--- src/rtl/comp_pkg.sv ---
// comp_pkg: shared command, response and state encodings for the dictionary engine
package comp_pkg;
  typedef enum logic [1:0] {CMD_NOP, CMD_COMPRESS, CMD_DECOMPRESS, CMD_CLEAR} cmd_e;
  typedef enum logic [1:0] {RSP_NONE, RSP_OK_HIT, RSP_ERROR, RSP_OK_NEW} rsp_e;
  typedef enum logic {S_IDLE, S_SEARCH} state_e;
  function automatic int idx_w(input int depth);
    return $clog2(depth);
  endfunction
endpackage

--- src/rtl/comp_dict_mem.sv ---
// comp_dict_mem: append-only symbol store with fill count, one search and one lookup read port
module comp_dict_mem #(
  parameter int DATA_WIDTH = 8,
  parameter int DEPTH = 16,
  parameter int IDX_W = $clog2(DEPTH)
) (
  input  logic                  clk,
  input  logic                  rst,
  input  logic                  we,
  input  logic [DATA_WIDTH-1:0] wdata,
  input  logic                  clr,
  input  logic [IDX_W-1:0]      sidx,
  output logic [DATA_WIDTH-1:0] sdata,
  input  logic [IDX_W-1:0]      didx,
  output logic [DATA_WIDTH-1:0] ddata,
  output logic [IDX_W:0]        count
);
  logic [DATA_WIDTH-1:0] mem [DEPTH];
  assign sdata = mem[sidx];
  assign ddata = mem[didx];
  // writes always append at the current fill level
  always_ff @(posedge clk)
    if (we) mem[count[IDX_W-1:0]] <= wdata;
  // fill count; each write appends exactly one entry
  always_ff @(posedge clk)
    if (rst || clr) count <= '0;
    else if (we) count <= count + 1'b1;
endmodule

--- src/rtl/comp_decomp_engine.sv ---
// comp_decomp_engine: dictionary compressor with linear search and indexed decompress
module comp_decomp_engine
  import comp_pkg::*;
#(
  parameter int DATA_WIDTH = 8,
  parameter int DEPTH = 16
) (
  input  logic                  clk,
  input  logic                  rst,
  input  logic [DATA_WIDTH-1:0] data_in,
  input  logic [DATA_WIDTH-1:0] compressed_in,
  input  logic [1:0]            command,
  output logic [DATA_WIDTH-1:0] compressed_out,
  output logic [DATA_WIDTH-1:0] decompressed_out,
  output logic [1:0]            response,
  output logic                  busy
);
  localparam int IDX_W = idx_w(DEPTH);
  state_e state, state_n;
  rsp_e rsp_n;
  cmd_e cmd;
  logic [IDX_W-1:0] idx, idx_n;
  logic [IDX_W:0] count;
  logic [DATA_WIDTH-1:0] sym, sym_n, cout_n, dout_n, sdata, ddata;
  logic busy_n, we, clr, hit, last, full, dvalid;
  assign cmd = cmd_e'(command);
  comp_dict_mem #(.DATA_WIDTH(DATA_WIDTH), .DEPTH(DEPTH), .IDX_W(IDX_W)) u_mem (
    .clk(clk), .rst(rst), .we(we), .wdata(sym), .clr(clr),
    .sidx(idx), .sdata(sdata), .didx(compressed_in[IDX_W-1:0]), .ddata(ddata), .count(count)
  );
  // next-state, datapath and response decode; stale entries beyond count never match
  always_comb begin
    hit = ({1'b0, idx} < count) && (sdata == sym);
    last = (count == '0) || ({1'b0, idx} + 1'b1 == count);
    full = count == (IDX_W+1)'(DEPTH);
    dvalid = (DATA_WIDTH+1)'(compressed_in) < (DATA_WIDTH+1)'(count);
    state_n = state;
    idx_n = idx;
    sym_n = sym;
    rsp_n = RSP_NONE;
    cout_n = compressed_out;
    dout_n = decompressed_out;
    busy_n = 1'b0;
    we = 1'b0;
    clr = 1'b0;
    if (state == S_IDLE) begin
      if (cmd == CMD_COMPRESS) begin
        sym_n = data_in;
        idx_n = '0;
        state_n = S_SEARCH;
        busy_n = 1'b1;
      end else if (cmd == CMD_DECOMPRESS) begin
        rsp_n = dvalid ? RSP_OK_HIT : RSP_ERROR;
        dout_n = dvalid ? ddata : decompressed_out;
      end else if (cmd == CMD_CLEAR) begin
        clr = 1'b1;
        rsp_n = RSP_OK_HIT;
      end
    end else if (hit) begin
      rsp_n = RSP_OK_HIT;
      cout_n = DATA_WIDTH'(idx);
      state_n = S_IDLE;
    end else if (last) begin
      rsp_n = full ? RSP_ERROR : RSP_OK_NEW;
      cout_n = full ? compressed_out : DATA_WIDTH'(count);
      we = !full;
      state_n = S_IDLE;
    end else begin
      idx_n = idx + 1'b1;
      busy_n = 1'b1;
    end
  end
  // state, capture and output registers
  always_ff @(posedge clk)
    if (rst) begin
      state <= S_IDLE;
      idx <= '0;
      sym <= '0;
      response <= RSP_NONE;
      compressed_out <= '0;
      decompressed_out <= '0;
      busy <= 1'b0;
    end else begin
      state <= state_n;
      idx <= idx_n;
      sym <= sym_n;
      response <= rsp_n;
      compressed_out <= cout_n;
      decompressed_out <= dout_n;
      busy <= busy_n;
    end
endmodule
--- config.mk ---
export PLATFORM = asap7
export DESIGN_NAME = comp_decomp_engine
export DESIGN_NICKNAME = d
export VERILOG_FILES = /design/src/rtl/comp_pkg.sv /design/src/rtl/comp_dict_mem.sv /design/src/rtl/comp_decomp_engine.sv
export SDC_FILE = /design/constraint.sdc
export NUM_CORES = 1
export LEC_CHECK = 0
export ABC_AREA = 1
export CAP_MARGIN = 20
export CORE_ASPECT_RATIO = 1.2
export CORE_MARGIN = 3
export CORE_UTILIZATION = 25
export CORNER = BC
export CTS_CLUSTER_DIAMETER = 15
export DETAILED_ROUTE_END_ITERATION = 7
export DONT_BUFFER_PORTS = 1
export PLACE_DENSITY = 0.43
export SYNTH_ARGS = -nofsm -noshare
export SYNTH_HDL_FRONTEND = slang
export SYNTH_HIERARCHICAL = 1
export SYNTH_MINIMUM_KEEP_SIZE = 0
export SYNTH_SLANG_ARGS = --single-unit
export TNS_END_PERCENT = 1
--- constraint.sdc ---
# times in ps, capacitances in fF
create_clock -name clk -period 480 [get_ports clk]
set_input_delay 96 -clock clk [delete_from_list [all_inputs] [get_ports clk]]
set_output_delay 96 -clock clk [all_outputs]
set_load 2 [all_outputs]
### Word-level counts from Yosys, hierarchy flattened

Memory sizes are Yosys's and may differ from the RTL's. A register that Yosys moved wholly into a read port is not among the register bits.
Cells that the tools add are included.

* add/sub/neg operators: 3
* multipliers: 0
* div/mod/pow operators: 0
* magnitude comparators: 2
* eq/ne operators: 9
* shift operators: 0
* muxes and demuxes: 30
* bitwise logic cells: 2
* reductions and logical operators: 11

Operator list (number)
* $mux W4: 6
* $mux W8: 3
* $mux W1: 15
* $mux W2: 6
* $eq A8 B8 Y1: 1
* $lt A8 B5 Y1: 1
* $ne A2 B2 Y1 const B: 3
* $reduce_and A3 Y1: 2
* $add A4 B1 Y5 const B: 1
* $add A5 B1 Y5 const B: 1
* $eq A5 B5 Y1: 1
* $eq A5 B5 Y1 const B: 1
* $logic_not A5 Y1: 1
* $lt A4 B5 Y1: 1
* $add A4 B1 Y4 const B: 1
* $eq A2 B2 Y1 const B: 2
* $reduce_and A4 Y1: 1
* $reduce_bool A2 Y1: 2
* $eq A2 B1 Y1 const B: 1
* $logic_or A1 B1 Y1: 2
* $not A1 Y1: 2
* $reduce_and A2 Y1: 1
* $logic_and A1 B1 Y1: 1
* $logic_not A1 Y1: 1

* register bits: 28
* bits in latches: 0
* bits in writable memories: 128
* bits in read-only memories: 0
* word-level logic and storage cells: 64
* memories: 1

Memory list
* u_mem.mem: words 16, width 8, read ports 2, clocked after Yosys merged registers in 2, wr ports 1, RTL line comp_dict_mem.sv:18 `logic [DATA_WIDTH-1:0] mem [DEPTH];`

### Depth between registers and ports, before layout

Gate-level depths: netlist (run 1).

* depth after elaboration: 8
* gate-level depth with buffers: 25
* depth with buffers taken out: 20

### By module

Netlist (run 1), hierarchy kept.

By module, submodules not included
* comp_dict_mem: times used 1, cells an instance 1015, area an instance 121.976 µm², seq. area each 38.783 µm²
* comp_decomp_engine: times used 1, cells an instance 230, area an instance 27.600 µm², seq. area each 8.165 µm²

### Worst setup path before layout (run 1)

OpenSTA, ideal clock, no wires.

* path type: flip-flop to flip-flop
* start: register idx[0]
* end: register u_mem.count[3]
* library setup time: 15.2 ps
* arrival: 415.2 ps
* setup slack: 49.6 ps
* cell stages (with the launch flop): 25
* period minus slack after synthesis: 430.4 ps
* cells stage by stage: DFFHQNx1 > BUFx6f > INVx1 > BUFx3 > INVx2 > BUFx4f > BUFx3 > AOI21x1 > AOI21x1 > AOI21x1 > NAND2x1 > NAND2x1 > XNOR2x2 > NOR2x1 > NAND2x1 > NOR2x1 > OAI21x1 > AND2x2 > NAND2x1 > NOR2x1 > NAND2x2 > NOR2x2 > NAND2x2 > BUFx6f > AND3x2

* word-level cells in the longest chain between the ends: 6
* elaborated cells between the ends (all ways): 8
* classes of those cells: add/sub: 1; order compare: 1; eq/ne: 1; mux: 3; reduce/logical: 2

RTL lines
* start, declared: RTL line comp_decomp_engine.sv:22 `logic [IDX_W-1:0] idx, idx_n;`
* start signal, assigned: RTL line comp_decomp_engine.sv:85 `idx <= idx_n;`
* $add A4 B1 Y5: RTL line comp_decomp_engine.sv:34 `last = (count == '0) || ({1'b0, idx} + 1'b1 == count);`
* $eq A5 B5 Y1: RTL line comp_decomp_engine.sv:34
* $logic_or A1 B1 Y1: RTL line comp_decomp_engine.sv:34
* $mux W1: RTL line comp_decomp_engine.sv:63 `end else if (last) begin`
* $mux W1 (*): RTL line comp_decomp_engine.sv:59 `end else if (hit) begin`
* $mux W1 (*): RTL line comp_decomp_engine.sv:46 `if (state == S_IDLE) begin`
* via we: RTL line comp_decomp_engine.sv:25 `logic busy_n, we, clr, hit, last, full, dvalid;`
* end signal, assigned: RTL line comp_dict_mem.sv:27 `else if (we) count <= count + 1'b1;`
* end, declared: RTL line comp_dict_mem.sv:16 `output logic [IDX_W:0] count`

Mark *: on every way through the listed nets, which the timed path passes. The rest lies on a longest branch.
A chain may end at the register's enable or synchronous reset.

### Worst setup path after layout (run 1)

* start: register idx[2]
* end: memory u_mem.mem[15][1]

* word-level cells in the longest chain between the ends: 8
* elaborated cells between the ends (all ways): 10
* classes of those cells: add/sub: 1; order compare: 1; eq/ne: 1; mux: 5; reduce/logical: 2

RTL lines
* $add A4 B1 Y5: RTL line comp_decomp_engine.sv:34
* $eq A5 B5 Y1: RTL line comp_decomp_engine.sv:34
* $logic_or A1 B1 Y1: RTL line comp_decomp_engine.sv:34
* $mux W1: RTL line comp_decomp_engine.sv:63
* $mux W1 (*): RTL line comp_decomp_engine.sv:59
* $mux W1 (*): RTL line comp_decomp_engine.sv:46
* via we: RTL line comp_decomp_engine.sv:25
* $mux W1 (*): RTL line comp_dict_mem.sv:23 `if (we) mem[count[IDX_W-1:0]] <= wdata;`
* $mux W1 (implied by the code) (*): RTL line comp_dict_mem.sv:23
* end, declared: RTL line comp_dict_mem.sv:18

Marks and branches as above.

==> results.cfg, run 1 <==
[global_routing]
overflow = 0
track_usage_pct = 5.514
grt_first_pass_wirelength_mm = 6.146
grt_pass1_vias = 9059
grt_max_degree = 76

[sta]
holdWs_ps = 23.15
maxSlewHeadroom_pct = 43.83
worst_slew_pin_slew_ps = 179.7
fin_skew_ps = 10.27
fmax_mhz = 2268
finalHoldViolCount = 0
timing.final.crit_share_pct = 91.87
maxSlewViolCount = 0
setup_tns_ps = 0
grt_setup_unrepaired = false
period_minus_slack_ps = 441.0
setup_violations = 0

[clock_network]
root_buffer = BUFx8
hold_buffers = 0
cts_resized = 0
postCtsSetupRepairBufs = 0
cts-htree-levels = 4
clockBufferDepth = 2
cts.clk_slew.worst_paths_ps = 14
cts_tree = built
cts_sinks = 161
numCtsBuffers = 17
clk_latency_ps = 66

[job]
cap_violations = 0

[yosys]
synth_top_cell_by_area = DFFHQNx1
netlist_instances = 1245
synth_cell_types = 32
yosys_warnings = 33
synthArstFlopShare_pct = 0
synth_top_area_share_pct = 31.39
synthTopCellsByArea = DFFHQNx1, NAND2x1, AOI21x1
synth_ff_type = DFFHQNx1
syn_area_per_cell_um2 = 0.1201
ys_seq_elements = 161
ys_seq_area_share_pct = 31.39
netlist_area_um2 = 149.6

[power_and_ir_drop]
max-vdd-ir-drop_mv = 3.684
p_per_area_nw_per_um2 = 9411
power_leakage_nw = 103.8

[worst_setup_path]
cp_max_fo = 19
worst_path_most_repeated_cell = NAND2x1
cpPeakStageDelay_ps = 54
path_cells = INVx3 > INVx2 > BUFx3 > AOI21x1 > AOI21x1 > NAND2x1 > NAND2x1 > XNOR2x2 > NOR2x1 > NAND2x1 > NOR2x1 > OAI21x1 > AND2x2 > NAND2x1 > NOR2x1 > NAND2x2 > NOR2x2 > NAND2x2 > OA21x2
cpMaxStageDelayCell = DFFHQNx1
r2r_cells = 19
end_kind = register
cp_data_arrival_time_ps = 491
critPathKind = register to register
required_ps = 530
start_kind = register

[worst_hold_path]
hold_depth = 1
hp-class = primary input to register

[floorplanning]
die_x_um = 28.33
die_y_um = 32.80
rows = 98
io_pins = 39
die-area_um2 = 929.1
initial_utilization_pct = 25.35
coreArea_um2 = 590.1

[routing]
vias_per_cell = 7.283
first_pass_iters = 4
drc = 0
m2_length_mm = 1.855
route.m3.wl_mm = 2.131
ant_nets = 0
routed_wl_mm = 4.272
num_vias = 10330
wl_per_cell_um = 3.011
wl_m4_um = 231
drt_iter0_drc = 129

[cells_and_area]
syn_to_final_growth_pct = 7.545
drive_above_1_share_pct = 20.11
multi_input_area_um2 = 90.70
final_common_cell = NAND2x1
num-nets-final = 1230
antennaDiodeCount = 0
nFillCells = 2648
seqCellArea_um2 = 46.95
layout_common_cells = NAND2x1, AOI21x1, DFFHQNx1

[placement]
hpwlAfterDp_mm = 3.029
io_buffers = 0
place_congestion = 0.5545

[outcome]
status = finished, final reports clean
## cells by family (layout without fill, tap and decap cells)
logic type,count (synthesis),count (layout),share of synthesized area (%)
compound gates,462,462,33.65
simple gates,413,413,25.18
buf+inv,191,167,7.944
flops,161,161,31.39
xor+xnor,15,15,1.638
fa+ha+maj,2,2,0.1755
other cells,1,3,0.02924
## sequential cells by signal (all words and copies together), names as in the netlist
register	cells
compressed_out	5
decompressed_out	8
idx	4
response	2
state	1
sym	8
u_mem/count	5
u_mem/mem	128
## per-layer routing
metal / part of all wire, % / global-route usage [%]
M7: 0 / 0
M5: 1.3 / 0.8615
M2: 43 / 12.82
M6: 0 / 0
M4: 5.4 / 1.472
M3: 50 / 11.40
## final cells by class
| cell class | instances | share of cell area (%) |
|---|---|---|
| Multi-Input combinational cell | 892 | 56.39 |
| Tie cell | 3 | 0.08157 |
| Sequential cell | 161 | 29.19 |
| Clock buffer | 20 | 4.115 |
| Inverter | 105 | 3.045 |
| Clock inverter | 12 | 1.858 |
| Tap cell | 196 | 3.553 |
| Timing Repair Buffer | 30 | 1.776 |
## power breakdown
group	switching (mW)	leakage (nW)	total [mW]	internal [mW]
clock network	0.281	8.00	0.709	0.428
registers	0.0226	23.1	0.556	0.534
logic	0.149	72.7	0.249	0.0994
## metrics by stage
stage | utilization (%) | instances | power, mW | setup WS, ps | instance area (um^2)
after floorplan | - | 1247 | 0.7980 | 49.55 | 149.7
after global placement | 25.63 | 1387 | 0.8232 | 48.56 | 151.3
after detailed placement | 25.63 | 1387 | 0.8229 | 46.17 | 151.3
after CTS | 27.26 | 1419 | 1.527 | 40.63 | 160.9
after global routing | 27.26 | 1419 | 1.551 | 24.00 | 160.9
final | 27.26 | 1419 | 1.514 | 39.02 | 160.9
## worst max-delay path, delay by kind of cell (launching register included)
kind	cells	cell delay, ps
simple gates	11	204
buf+inv	3	62
compound gates	4	58
flops	1	54
xor+xnor	1	26
## cell usage after synthesis, types with 3 or more instances
| cell | number |
|---|---|
| INVx2 | 7 |
| OAI21x1 | 72 |
| XOR2x1 | 3 |
| AND3x1 | 15 |
| AOI22x1 | 5 |
| DFFHQNx1 | 161 |
| BUFx2 | 55 |
| OA21x2 | 131 |
| XOR2x2 | 4 |
| BUFx3 | 24 |
| BUFx6f | 3 |
| AO21x1 | 64 |
| AOI21x1 | 187 |
| NAND2x2 | 12 |
| AND2x2 | 7 |
| INVx1 | 93 |
| XNOR2x2 | 8 |
| NAND3x1 | 6 |
| INVx3 | 3 |
| NAND2x1 | 256 |
| BUFx4f | 4 |
| NOR2x1 | 108 |
| NOR2x2 | 3 |
## final timing paths
path	endpoint	slack, ps	startpoint
worst min register to register	u_mem/count[4]	43	u_mem/count[4]
worst max-delay path	u_mem/mem[15][1]	39	idx[2]
worst max register to register	u_mem/mem[15][1]	39	idx[2]
worst min-delay path	response[0]	23	rst
No activity file was read; power rests on OpenSTA's default activity.
==> run 2, diff against run 1 <==
--- a/config.mk
+++ b/config.mk
@@ -14,10 +14,9 @@
 export CTS_CLUSTER_DIAMETER = 15
 export DETAILED_ROUTE_END_ITERATION = 7
 export DONT_BUFFER_PORTS = 1
+export HOLD_SLACK_MARGIN = 8.0
 export PLACE_DENSITY = 0.43
 export SYNTH_ARGS = -nofsm -noshare
 export SYNTH_HDL_FRONTEND = slang
-export SYNTH_HIERARCHICAL = 1
-export SYNTH_MINIMUM_KEEP_SIZE = 0
 export SYNTH_SLANG_ARGS = --single-unit
 export TNS_END_PERCENT = 1
==> results.cfg, run 2 <==
[routing]
m2_length_mm = 2.212
vias_per_cell = 7.581
ant_nets = 0
wl_per_cell_um = 3.109
route.m3.wl_mm = 2.718
num_vias = 13090
drc = 0
first_pass_iters = 4
drt_iter0_drc = 213
routed_wl_mm = 5.369
wl_m4_um = 367

[cells_and_area]
utilization_pct = 26.58
final_common_cell = NAND2x1
largest_reg_flops = 128
drive_above_1_share_pct = 12.03
seqCellArea_um2 = 48.14
antennaDiodeCount = 0
syn_to_final_growth_pct = 4.614
fin_area_um2 = 187.4
num-nets-final = 1520
nFillCells = 3193
instances_no_fill = 1727
multi_input_area_um2 = 110.3
layout_common_cells = NAND2x1, OAI21x1, INVx1

[placement]
hpwlAfterDp_mm = 3.829
place_congestion = 0.5768
io_buffers = 0
place_area_um2 = 178.8
post-place-ws_ps = 56.65
placed_cells = 1695

[global_routing]
grt_pass1_vias = 11570
grt_first_pass_wirelength_mm = 7.708
grt_max_degree = 66
overflow = 0
track_usage_pct = 5.964

[floorplanning]
die-area_um2 = 1075
die_x_um = 30.44
die_y_um = 35.32
initial_utilization_pct = 25.41
io_pins = 39
rows = 107
coreArea_um2 = 705.1

[worst_setup_path]
critPathKind = register to register
end_kind = register
r2r_cells = 16
rr_endpoint = u_mem.mem[7][1]
r2r_slack_ps = 48
cp_data_arrival_time_ps = 481
worst-path-stages = 16
required_ps = 529
cpMaxStageDelayCell = NOR2x2
start_kind = register
cp_max_fo = 24
path_buf_inv = 3
path_cells = BUFx6f > AND2x2 > INVx1 > AOI21x1 > NAND2x1 > AOI21x1 > OAI21x1 > NAND2x1 > NAND2x1 > NOR2x1 > NAND2x2 > OAI21x1 > BUFx6f > NOR2x2 > NAND3x1 > NAND2x1
cpPeakStageDelay_ps = 61
worst_path_most_repeated_cell = NAND2x1
crit_end = u_mem.mem[7][1]
path_delay_family = simple AND/OR/NAND/NOR gates

[clock_network]
cts_resized = 0
clockBufferDepth = 2
postCtsSetupRepairBufs = 0
cts-htree-levels = 4
cts.clk_slew.worst_paths_ps = 12
numCtsBuffers = 17
cts_tree = built
root_buffer = BUFx8
clk_latency_ps = 64
hold_buffers = 0
cts_sinks = 165

[yosys]
syn_area_per_cell_um2 = 0.1152
synth_ff_type = DFFHQNx1
synth_top_area_share_pct = 26.86
netlist_area_um2 = 179.2
synthTopCellsByArea = DFFHQNx1, OAI21x1, NAND2x1
synth_cell_types = 33
synthTopCellsByCount = NAND2x1, OAI21x1, INVx1
ys_seq_elements = 165
yosys_warnings = 1
ys_seq_area_share_pct = 26.86
yosysMostFrequentCell = NAND2x1
synthArstFlopShare_pct = 0
netlist_instances = 1555
synth_top_cell_by_area = DFFHQNx1

[sta]
grt_setup_unrepaired = false
maxSlewHeadroom_pct = 43.25
setup_tns_ps = 0
fin_skew_ps = 6.712
maxSlewViolCount = 0
worst_slew_pin_slew_ps = 181.6
timing.final.crit_share_pct = 89.91
worst_slack_ps = 48.42
period_minus_slack_ps = 431.6
fmax_mhz = 2317
setup_violations = 0
finalHoldViolCount = 0

[power_and_ir_drop]
p_per_area_nw_per_um2 = 7831
max-vdd-ir-drop_mv = 3.999
power_leakage_nw = 121.5

[job]
cap_violations = 0

[worst_hold_path]
hp-class = primary input to register

[outcome]
status = finished, final reports clean
## run 2: layout make-up
class	count	area share, %
Timing Repair Buffer	48	2.458
Tap cell	214	3.329
Inverter	214	5.049
Tie cell	3	0.07001
Sequential cell	165	25.69
Clock buffer	24	3.905
Clock inverter	8	0.6768
Multi-Input combinational cell	1051	58.83
## run 2: worst min path at each step
stage	startpoint	end	cells after the start
after CTS	rst	idx[2]	1
after global placement	u_mem.mem[8][2]	u_mem.mem[8][2]	3
final	rst	register	1
after detailed placement	u_mem.mem[8][2]	u_mem.mem[8][2]	3
after floorplan	u_mem.mem[12][1]	u_mem.mem[12][1]	3
after global routing	rst	register	1
## run 2: metrics by stage
stage | total power [mW] | hold WS (ps)
3_5_place_dp | 0.7651 | 45.75
3_3_place_gp | 0.7650 | 46.19
5_1_grt | 1.501 | 23.88
2_1_floorplan | 0.7457 | 44.04
6_report | 1.468 | 27.02
4_1_cts | 1.475 | 21.97
## run 2: logic make-up (layout without fill, tap and decap cells)
| kind of cell | count (synthesis) | after routing | synth area share, % |
|---|---|---|---|
| other | 1 | 3 | 0.02441 |
| AO/OA/AOI/OAI | 561 | 561 | 33.29 |
| XOR/XNOR | 7 | 7 | 0.6266 |
| AND/OR/NAND/NOR | 481 | 481 | 27.47 |
| flip-flops | 165 | 165 | 26.86 |
| buffers and inverters | 338 | 294 | 11.58 |
| adder cells (fa/ha/maj) | 2 | 2 | 0.1465 |
## run 2: worst reg2reg max path, stage delays in order (launching register included)
cell and delay (ps):
DFFHQNx2 59, BUFx6f 28, AND2x2 49, INVx1 9
AOI21x1 9, NAND2x1 14, AOI21x1 9, OAI21x1 14
NAND2x1 10, NAND2x1 14, NOR2x1 16, NAND2x2 24
OAI21x1 33, BUFx6f 30, NOR2x2 65, NAND3x1 23
NAND2x1 12
## run 2: where the power goes
| group | internal [mW] | total, mW | switching [mW] |
|---|---|---|---|
| Combinational | 0.0748 | 0.198 | 0.123 |
| Sequential | 0.537 | 0.551 | 0.0140 |
| Clock | 0.453 | 0.719 | 0.266 |
## run 2: metal layers
layer | GRT usage, % | part of all wire, %
M7 | 0 | 0
M6 | 0 | 0
M5 | 1.080 | 1.3
M4 | 1.603 | 6.8
M3 | 12.62 | 51
M2 | 13.37 | 41
==> run 3, diff against run 2 <==
--- a/config.mk
+++ b/config.mk
@@ -7,7 +7,7 @@
 export LEC_CHECK = 0
 export ABC_AREA = 1
 export CAP_MARGIN = 20
-export CORE_ASPECT_RATIO = 1.2
+export CORE_ASPECT_RATIO = 0.8
 export CORE_MARGIN = 3
 export CORE_UTILIZATION = 25
 export CORNER = BC
==> results.cfg, run 3 (synthesis gave the netlist of run 2 again) <==
[outcome]
status = finished, final reports clean

[floorplanning]
die_x_um = 35.93
io_pins = 39
die_y_um = 29.94
rows = 87
coreArea_um2 = 701.5
die-area_um2 = 1076
initial_utilization_pct = 25.54

[cells_and_area]
num-nets-final = 1521
final_common_cell = NAND2x1
antennaDiodeCount = 0
layout_common_cells = NAND2x1, OAI21x1, INVx1
drive_above_1_share_pct = 12.09
utilization_pct = 26.67
largest_reg_flops = 128
syn_to_final_growth_pct = 4.419

[sta]
finalHoldViolCount = 0
period_minus_slack_ps = 451.6
worst_slew_pin_slew_ps = 185.7
setup_violations = 0
grt_setup_unrepaired = false
fmax_mhz = 2214
maxSlewHeadroom_pct = 41.97
setup_tns_ps = 0
fin_skew_ps = 6.869
timing.final.crit_share_pct = 94.08
maxSlewViolCount = 0
holdWs_ps = 26.50

[worst_setup_path]
path_cells = INVx5 > AOI21x1 > AOI21x1 > INVx1 > NOR2x1 > NOR2x1 > OAI21x1 > NAND2x1 > NAND2x1 > NOR2x1 > NAND2x2 > OAI21x1 > NOR2x2 > BUFx6f > NAND3x1 > NAND2x1
path_buf_inv = 3
r2r_cells = 16
path_delay_family = simple AND/OR/NAND/NOR gates
rr_endpoint = u_mem.mem[6][7]
start_kind = register
cp_data_arrival_time_ps = 503
cpPeakStageDelay_ps = 72
critPathKind = register to register
r2r_slack_ps = 28
end_kind = register
required_ps = 531
cp_max_fo = 37
cpMaxStageDelayCell = DFFHQNx2

[job]
cap_violations = 0

[routing]
m2_length_mm = 2.572
ant_nets = 0
vias_per_cell = 7.788
first_pass_iters = 6
drt_iter0_drc = 170
routed_wl_mm = 5.697
wl_per_cell_um = 3.289
drc = 0
wl_m4_um = 562
num_vias = 13490
route.m3.wl_mm = 2.505

[clock_network]
cts_sinks = 165
numCtsBuffers = 17
cts_tree = built
cts_resized = 0
hold_buffers = 0
root_buffer = BUFx8
clockBufferDepth = 2
cts.clk_slew.worst_paths_ps = 13
postCtsSetupRepairBufs = 0
cts-htree-levels = 4
clk_latency_ps = 65

[power_and_ir_drop]
power_leakage_nw = 121.4
p_total_mw = 1.445
p_per_area_nw_per_um2 = 7722
max-vdd-ir-drop_mv = 4.045

[global_routing]
overflow = 0
grt_first_pass_wirelength_mm = 8.050
grt_max_degree = 66
grt_pass1_vias = 11830
track_usage_pct = 6.251

[worst_hold_path]
hold_depth = 1
hp-start = rst
hp-class = primary input to register

[placement]
place_congestion = 0.5664
io_buffers = 0
hpwlAfterDp_mm = 4.004
run 3: cell types whose count changed in the layout (fill, tap and decap cells not counted), sizes merged:
cell / previous run / this run
CKINVDC: 2 / 1
INV: 220 / 222
run 3: report_power, final:
part           internal [mW]  total (mW)  switching (mW)
combinational         0.0758       0.206           0.130
clock                  0.425       0.690           0.265
sequential             0.537       0.549          0.0122
run 3: metrics by stage:
| stage | cell area, um^2 | setup WS (ps) | std cells |
|---|---|---|---|
| final | 187.1 | 28.41 | 1732 |
| after floorplan | 179.2 | 163.7 | 1557 |
| after global placement | 179.1 | 51.16 | 1700 |
| after detailed placement | 179.1 | 47.63 | 1700 |
| after CTS | 187.1 | 53.95 | 1732 |
| after global routing | 187.1 | 16.04 | 1732 |
run 3: routing by layer:
| layer | GRT usage (%) | part of all wire (%) | vias up |
|---|---|---|---|
| M5 | 0.7204 | 1.0 | 0 |
| M4 | 2.651 | 9.9 | 48 |
| M2 | 15.62 | 45 | 7794 |
| M6 | 0 | 0 | 0 |
| M1 | - | - | 4973 |
| M7 | 0 | 0 | - |
| M3 | 11.37 | 44 | 674 |
run 3: worst reg2reg max path: stages, from the launching register on:
cell and delay, ps:
DFFHQNx2 72, INVx5 53, AOI21x1 53, AOI21x1 16, INVx1 12, NOR2x1 10, NOR2x1 15, OAI21x1 16
NAND2x1 8, NAND2x1 11, NOR2x1 12, NAND2x2 22, OAI21x1 33, NOR2x2 42, BUFx6f 34, NAND3x1 19
NAND2x1 10
run 3: area by class of cell:
class	instances	area (um^2)
Clock buffer	23	6.838
Clock inverter	9	1.137
Fill cell	3193	514.4
Inverter	214	9.462
Multi-Input combinational cell	1051	110.3
Sequential cell	165	48.14
Tap cell	218	6.357
Tie cell	3	0.1312
Timing Repair Buffer	49	4.753
run 3: worst max path at each step:
stage | startpoint | end | cells past startpoint
3_3_place_gp | register | u_mem.mem[15][2] | 16
6_report | register | u_mem.mem[6][7] | 16
4_1_cts | register | u_mem.mem[6][1] | 15
5_1_grt | register | u_mem.mem[2][3] | 16
2_1_floorplan | register | u_mem.mem[8][6] | 18
3_5_place_dp | register | u_mem.mem[6][3] | 16
